**config.mk**
```make
export PLATFORM = ihp-sg13g2
export DESIGN_NAME = fft_frame_seq
export DESIGN_NICKNAME = d
export VERILOG_FILES = /design/src/rtl/fft_frame_seq.sv
export SDC_FILE = /design/constraint.sdc
export NUM_CORES = 1
export LEC_CHECK = 0
export BUFFER_PORTS_ARGS = -buffer_cell sg13g2_buf_2
export CELL_PAD_IN_SITES_DETAIL_PLACEMENT = 0
export CELL_PAD_IN_SITES_GLOBAL_PLACEMENT = 1
export CORE_ASPECT_RATIO = 0.75
export CORE_MARGIN = 17
export CORE_UTILIZATION = 25
export CTS_CLUSTER_SIZE = 4
export DETAILED_ROUTE_END_ITERATION = 6
export PLACE_DENSITY = 0.58
export SLEW_MARGIN = 20
export SYNTH_ARGS = -nofsm -noshare
export SYNTH_HDL_FRONTEND = slang
export SYNTH_SLANG_ARGS = --single-unit
```
**constraint.sdc**
```tcl
create_clock -name clk -period 1.26 [get_ports clk]
set_clock_uncertainty 0.05 [all_clocks]
set_input_delay 0.063 -clock clk [delete_from_list [all_inputs] [get_ports clk]]
set_output_delay 0.063 -clock clk [all_outputs]
set_load 0.005 [all_outputs]
```
**src/rtl/fft_frame_seq.sv**
```systemverilog
// rtl/fft_frame_seq.sv - frame sequencer for the 512-point FFT: block handshake, stage enables, frame start/done/count
// Optional FFT_SEQ_ERR_EN compiles the sticky ovf_err detector; otherwise ovf_err is tied low.
module fft_frame_seq #(
  parameter int BLK_PER_FRAME = 32,
  parameter int N_STAGE       = 3,
  parameter int STAGE_LAT     = 2,
  parameter int FRAME_CNT_W   = 8
) (
  input  logic                   clk,
  input  logic                   rst,
  input  logic                   din_valid,
  output logic                   din_ready,
  output logic [N_STAGE-1:0]     stg_en,
  output logic [N_STAGE*5-1:0]   stg_blk,
  output logic                   dout_valid,
  output logic [4:0]             dout_blk,
  output logic                   frame_start,
  output logic                   frame_done,
  output logic                   busy,
  output logic [FRAME_CNT_W-1:0] frame_cnt,
  output logic                   ovf_err
);

  localparam int DEPTH = N_STAGE * STAGE_LAT;
  localparam logic [1:0] S_IDLE  = 2'd0;
  localparam logic [1:0] S_FILL  = 2'd1;
  localparam logic [1:0] S_DRAIN = 2'd2;
  localparam logic [1:0] S_DONE  = 2'd3;
  localparam logic [4:0] LAST_BLK = 5'(BLK_PER_FRAME - 1);

  logic [1:0]            state;
  logic [4:0]            blk_cnt;
  logic [DEPTH:0]        pipe_vld;
  logic [DEPTH:0][4:0]   pipe_blk;
  logic                  accept;
  logic                  last_out;

  assign din_ready = ((state == S_IDLE) || (state == S_FILL)) && !rst;
  assign accept    = din_valid && din_ready;
  assign busy      = (state != S_IDLE);
  assign last_out  = pipe_vld[DEPTH] && (pipe_blk[DEPTH] == LAST_BLK);

  // Tap 0 is loaded on the accept edge, so tap j carries a block j cycles later.
  always_ff @(posedge clk) begin
    if (rst) begin
      state       <= S_IDLE;
      blk_cnt     <= '0;
      pipe_vld    <= '0;
      pipe_blk    <= '0;
      frame_start <= 1'b0;
      frame_done  <= 1'b0;
      frame_cnt   <= '0;
    end else begin
      pipe_vld    <= {pipe_vld[DEPTH-1:0], accept};
      pipe_blk    <= {pipe_blk[DEPTH-1:0], (accept ? blk_cnt : 5'd0)};
      frame_start <= accept && (state == S_IDLE);
      frame_done  <= 1'b0;
      case (state)
        S_IDLE: begin
          if (accept) begin
            state   <= S_FILL;
            blk_cnt <= 5'd1;
          end
        end
        S_FILL: begin
          if (accept) begin
            if (blk_cnt == LAST_BLK) begin
              state   <= S_DRAIN;
              blk_cnt <= '0;
            end else begin
              blk_cnt <= blk_cnt + 5'd1;
            end
          end
        end
        S_DRAIN: begin
          if (last_out) begin
            state      <= S_DONE;
            frame_done <= 1'b1;
            frame_cnt  <= frame_cnt + 1'b1;
          end
        end
        default: state <= S_IDLE;
      endcase
    end
  end

  genvar k;
  generate
    for (k = 0; k < N_STAGE; k++) begin : g_tap
      assign stg_en[k]        = pipe_vld[k*STAGE_LAT];
      assign stg_blk[5*k +: 5] = pipe_blk[k*STAGE_LAT];
    end
  endgenerate

  assign dout_valid = pipe_vld[DEPTH];
  assign dout_blk   = pipe_blk[DEPTH];

`ifdef FFT_SEQ_ERR_EN
  always_ff @(posedge clk) begin
    if (rst) begin
      ovf_err <= 1'b0;
    end else if (din_valid && !din_ready) begin
      ovf_err <= 1'b1;
    end
  end
`else
  assign ovf_err = 1'b0;
`endif

endmodule
```
==> flow_summary.json, run 1 <==
{
  "cts_tree": "done",
  "crit_chain": "nand4_1, nor4_2, buf_1, nand2_1, mux2_1",
  "cts_buffers": 17,
  "dieHeight_microns": 146.8,
  "synth_cells": 210,
  "metal3_length_microns": 2828,
  "stdcell_area_sq_um": 5652,
  "p_per_area_nw_per_um2": 926.8,
  "slowest_delay_ps": 210,
  "worstSetupEndpointType": "register",
  "ys_seq_area_frac": 0.6819,
  "final_cell_mix": "59 x dfrbpq_1, 59 x tiehi, 41 x nor2b_1",
  "io_pins": 40,
  "fin_util": 0.3443,
  "max_slew_margin": 0.9184,
  "wl_metal4_microns": 4,
  "avgSynthCellArea_sq_um": 20.18,
  "antenna_cells": 0,
  "yosys.area.top_type": "dfrbpq_1",
  "cp_data_required_time_ps": 1380,
  "fin_setup_tns_ps": 0,
  "num_vias": 1396,
  "start_util": 0.2582,
  "cts-root-buf": "buf_8",
  "routed_wl_microns": 6219,
  "insertion_delay_ps": 290,
  "timing.final.ws_setup_ps": 138.0,
  "period_share": 0.8904,
  "synthesis.area_sq_um": 4238,
  "ir_drop_uv": 4818,
  "cts_setup_buffers": 0,
  "drc": 0,
  "fanout_violations": 1,
  "fmax_mhz": 891.3,
  "grtUsageTotal": 0.03478,
  "htreeDepth": 4,
  "hold_slack_ps": 19.53,
  "wl_metal2_microns": 3386,
  "critPathKind": "register to register",
  "final-max-slew-violation-count": 0,
  "detail_route.iter0.violations": 56,
  "rows": 29,
  "rsz0062_at_grt": "false",
  "cts.sink_count": 59,
  "power.leakage_nw": 703.8,
  "finalHoldViolCount": 0,
  "dp.cells": 286,
  "cp_slowest_cell": "nor4_2",
  "wire_per_inst_microns": 20.13,
  "status": "finished with violations",
  "grt_pass1_wl_microns": 9979,
  "io_buffers": 38,
  "n_tap_cell": 0,
  "first_global_vias": 1455,
  "min_period_ps": 1122,
  "cp_max_fo": 4,
  "die_w_microns": 184.4,
  "clk_path_buf_depth": 2,
  "placedInstanceArea_sq_um": 4859,
  "total_power_mw": 5.238,
  "finalSetupViolCount": 0,
  "grt_max_degree": 17,
  "antenna_found_initial": 0,
  "path_clk_slew_ps": 30,
  "yosysUniqueCellTypes": 24,
  "netlist.area_leader.share": 0.6819,
  "coreArea_sq_um": 16420,
  "preCtsSetupSlack_ps": 147.1,
  "yosys-top-cells-area": "dfrbpq_1 68%, nor2b_1 8.8%, buf_1 5.5%, nor2_1 2.6%, nand4_1 2.1%",
  "drtPass1Iterations": 4,
  "worstSetupStartpointType": "register",
  "critPathArrivalTime_ps": 1250,
  "fin_cells": 309,
  "hold_class": "primary input to register",
  "crit_family": "simple AND/OR/NAND/NOR gates",
  "yosys_warnings": 1,
  "place.gp.congestion": 0.4754,
  "hpwl_microns": 4605,
  "crit_buf_inv": 1,
  "tightest_slew_ps": 204.5,
  "viasPerCell": 4.518,
  "synth-seq-cells": 59,
  "drv_cap": 0,
  "violations": "fanout limit",
  "nets": 309,
  "antenna_left": 0,
  "gr-total-overflow": 0,
  "final_layout_size_suffix_gt1_frac": 0.1845,
  "dieArea_sq_um": 27060,
  "area_growth_pct": 33.35
}
## per-layer routing
metal,vias up,share of wire,track usage
Metal1,844,-,-
Metal2,548,0.54,0.08752
Metal3,4,0.45,0.05510
Metal4,0,0.00064,0
Metal5,-,0,0
## sequential cells by signal, summed over array words and instances (netlist names)
signal / flops
pipe_vld: 7
frame_start: 1
dout_blk: 5
frame_done: 1
state: 2
blk_cnt: 5
stg_blk: 15
frame_cnt: 8
pipe_blk: 15
## synthesized netlist by cell type, drive strengths merged
cell and instances:
inv 5, tiehi 1, nand3b 1, or3 3, nor2 15, a21oi 9
tielo 1, nand4 8, a22oi 1, a21o 5, nand2 4, dfrbpq 59
mux2 2, nand2b 2, or2 1, o21ai 4, buf 32, and2 5
xnor2 2, nor3 5, nor4 1, nor2b 41, nand3 3
## power breakdown
part	total, mW	switching, mW	internal [mW]
logic	0.0814	0.0546	0.0268
clock network	2.59	0.688	1.91
registers	2.56	0.00732	2.55
## logic make-up after synthesis
| group | after synthesis | synth area share |
|---|---|---|
| muxes | 2 | 0.008562 |
| AOI/OAI and AO/OA | 19 | 0.04537 |
| xor gates and xnor gates | 2 | 0.006849 |
| buffers and inverters | 37 | 0.06122 |
| and+or+nand+nor | 89 | 0.1926 |
| other | 2 | 0.003425 |
| DFF | 59 | 0.6819 |
## final cells by class
class | count | area [sq um]
Sequential cell | 59 | 2890
Clock buffer | 17 | 749.3
Timing Repair Buffer | 51 | 448.2
Clock inverter | 5 | 27.22
Tie cell | 60 | 435.5
Multi-Input combinational cell | 112 | 1074
Inverter | 5 | 27.22
Fill cell | 1054 | 10760
## repair_timing
action                    CTS  global route
resized for setup           0             0
hold buffers                1             0
hold endpoints to repair    1             0
## worst reg2reg max path: cells and delay by family (launching register included)
kind | cells | stage delay [ps]
flip-flops | 1 | 180
buffers and inverters | 1 | 150
AND/OR/NAND/NOR | 3 | 480
multiplexers | 1 | 140
## path summary, 6_finish.rpt
kind | from | to | slack, ps | cells past startpoint
hold / removal | din_valid | state[0] | 20 | 3
setup / recovery | dout_blk[4] | frame_cnt[4] | 140 | 5
setup reg to reg | dout_blk[4] | frame_cnt[4] | 140 | 5
hold reg to reg | pipe_blk[16] | stg_blk[11] | 210 | 1
Note: power is estimated with default switching activity, not from simulation.
==> run 2, diff against run 1 <==
--- a/config.mk
+++ b/config.mk
@@ -5,6 +5,7 @@
 export SDC_FILE = /design/constraint.sdc
 export NUM_CORES = 1
 export LEC_CHECK = 0
+export ABC_AREA = 1
 export BUFFER_PORTS_ARGS = -buffer_cell sg13g2_buf_2
 export CELL_PAD_IN_SITES_DETAIL_PLACEMENT = 0
 export CELL_PAD_IN_SITES_GLOBAL_PLACEMENT = 1
==> flow_summary.json, run 2 <==
{
  "status": "finished with violations",
  "violations": "fanout limit",
  "cp_max_fo": 5,
  "insertion_delay_ps": 290,
  "synth-seq-cells": 59,
  "finalHoldViolCount": 0,
  "routed_wl_microns": 5984,
  "grt_pass1_wl_microns": 9338,
  "yosys.area.top_type": "dfrbpq_1",
  "worstSetupEndpointType": "register",
  "dieHeight_microns": 145.9,
  "total_power_mw": 5.300,
  "coreArea_sq_um": 16310,
  "clk_path_buf_depth": 2,
  "start_util": 0.2560,
  "hold_class": "register to register",
  "ys_seq_area_frac": 0.6923,
  "die_w_microns": 183.2,
  "drc": 0,
  "ir_drop_uv": 6786,
  "fanout_violations": 1,
  "grtUsageTotal": 0.03345,
  "finalSetupViolCount": 0,
  "io_pins": 40,
  "path_clk_slew_ps": 30,
  "dieArea_sq_um": 26730,
  "n_tap_cell": 0,
  "nets": 315,
  "antenna_found_initial": 0,
  "yosys_warnings": 1,
  "cts-root-buf": "buf_8",
  "antenna_left": 0,
  "yosysUniqueCellTypes": 24,
  "hpwl_microns": 4630,
  "dominantRegCellSynth": "dfrbpq_1",
  "final-max-slew-violation-count": 0,
  "grt_max_degree": 17,
  "fin_cells": 315,
  "cts_tree": "done",
  "cts_setup_buffers": 0,
  "min_period_ps": 1113,
  "viasPerCell": 4.356,
  "final_cell_mix": "59 x dfrbpq_1, 59 x tiehi, 41 x nor2b_1",
  "avgSynthCellArea_sq_um": 19.51,
  "netlist.area_leader.share": 0.6923,
  "htreeDepth": 4,
  "detail_route.iter0.violations": 57,
  "drv_cap": 0,
  "yosys-top-cells-area": "dfrbpq_1 69%, nor2b_1 8.9%, buf_1 5.0%, nor2_1 3.8%, nand2_1 3.0%",
  "stdcell_area_sq_um": 5612,
  "critPathKind": "register to register",
  "placedInstanceArea_sq_um": 4803,
  "cts_buffers": 17,
  "synth_commonest_cells": "59 x dfrbpq_1, 41 x nor2b_1, 29 x buf_1",
  "tightest_slew_ps": 170.2,
  "io_buffers": 38,
  "cp_common_cell": "nor2_2",
  "power.leakage_nw": 701.5,
  "p_per_area_nw_per_um2": 944.5,
  "critPathArrivalTime_ps": 1210,
  "rows": 29,
  "worstSetupStartpointType": "register",
  "slowest_delay_ps": 220,
  "antenna_cells": 0,
  "place.gp.congestion": 0.4811,
  "synth_cells": 214,
  "area_growth_pct": 34.42,
  "wire_per_inst_microns": 19.00,
  "fin_setup_tns_ps": 0,
  "gr-total-overflow": 0,
  "fmax_mhz": 898.8,
  "max_slew_margin": 0.9321,
  "period_share": 0.8830,
  "hold_slack_ps": 205.1,
  "dp.cells": 291,
  "cp_data_required_time_ps": 1360,
  "synth.most_common_cell": "dfrbpq_1",
  "crit_chain": "inv_4, nor2_2, nand3_1, buf_1, nor2_2, a21oi_1, nor3_1",
  "cp_slowest_cell": "dfrbpq_1",
  "cts.sink_count": 59,
  "rsz0062_at_grt": "false",
  "final_layout_size_suffix_gt1_frac": 0.2063,
  "drtPass1Iterations": 4,
  "num_vias": 1372,
  "synthesis.area_sq_um": 4175,
  "first_global_vias": 1508
}
[run 2: per-layer routing]
layer / share of wire / vias up / global-route usage / routed length, microns
Metal1: - / 827 / - / -
Metal2: 0.51 / 545 / 0.07409 / 3056
Metal3: 0.49 / 0 / 0.06089 / 2928
Metal4: 0 / 0 / 0 / 0
Metal5: 0 / - / 0 / 0
[run 2: worst max-delay path, delay by kind of cell, from the launching register on]
family / cells / cell delay (ps)
compound gates: 1 / 80
buf+inv: 2 / 200
flops: 1 / 220
simple gates: 4 / 420
[run 2: logic make-up after synthesis]
logic type                synth area share
and+or+nand+nor                     0.2103
DFF                                 0.6923
buffers and inverters              0.07214
AOI/OAI and AO/OA                  0.01477
xor gates and xnor gates          0.006954
other                             0.003477
[run 2: report_power, final]
part / switching [mW] / internal, mW
logic: 0.0779 / 0.0460
registers: 0.0119 / 2.57
clock network: 0.684 / 1.91
[run 2: timing repair]
item,4_1_cts,5_1_grt
endpoints found under the setup margin,0,0
hold buffers,2,0
endpoints found under the hold margin,5,0
gates resized for setup,0,0
[run 2: through the flow]
stage	util	setup slack, ps
global placement	0.2944	138.5
finish	0.3440	147.4
global route	0.3440	4.091
CTS	0.3440	96.07
floorplan	-	245.9
detailed placement	0.2944	124.0
[run 2: final timing paths]
check / slack (ps) / start / depth (start not counted) / end
worst min-delay path: 210 / pipe_blk[6] / 1 / stg_blk[6]
worst max-delay path: 150 / state[1] / 7 / frame_cnt[4]
worst min register to register: 210 / pipe_blk[6] / 1 / stg_blk[6]
worst max register to register: 150 / state[1] / 7 / frame_cnt[4]
[run 2: area by class of cell]
type	count	area [sq um]
Clock buffer	17	749.3
Tie cell	60	435.5
Fill cell	1051	10700
Timing Repair Buffer	51	459.0
Clock inverter	5	27.22
Multi-Input combinational cell	109	968.9
Inverter	14	81.65
Sequential cell	59	2890
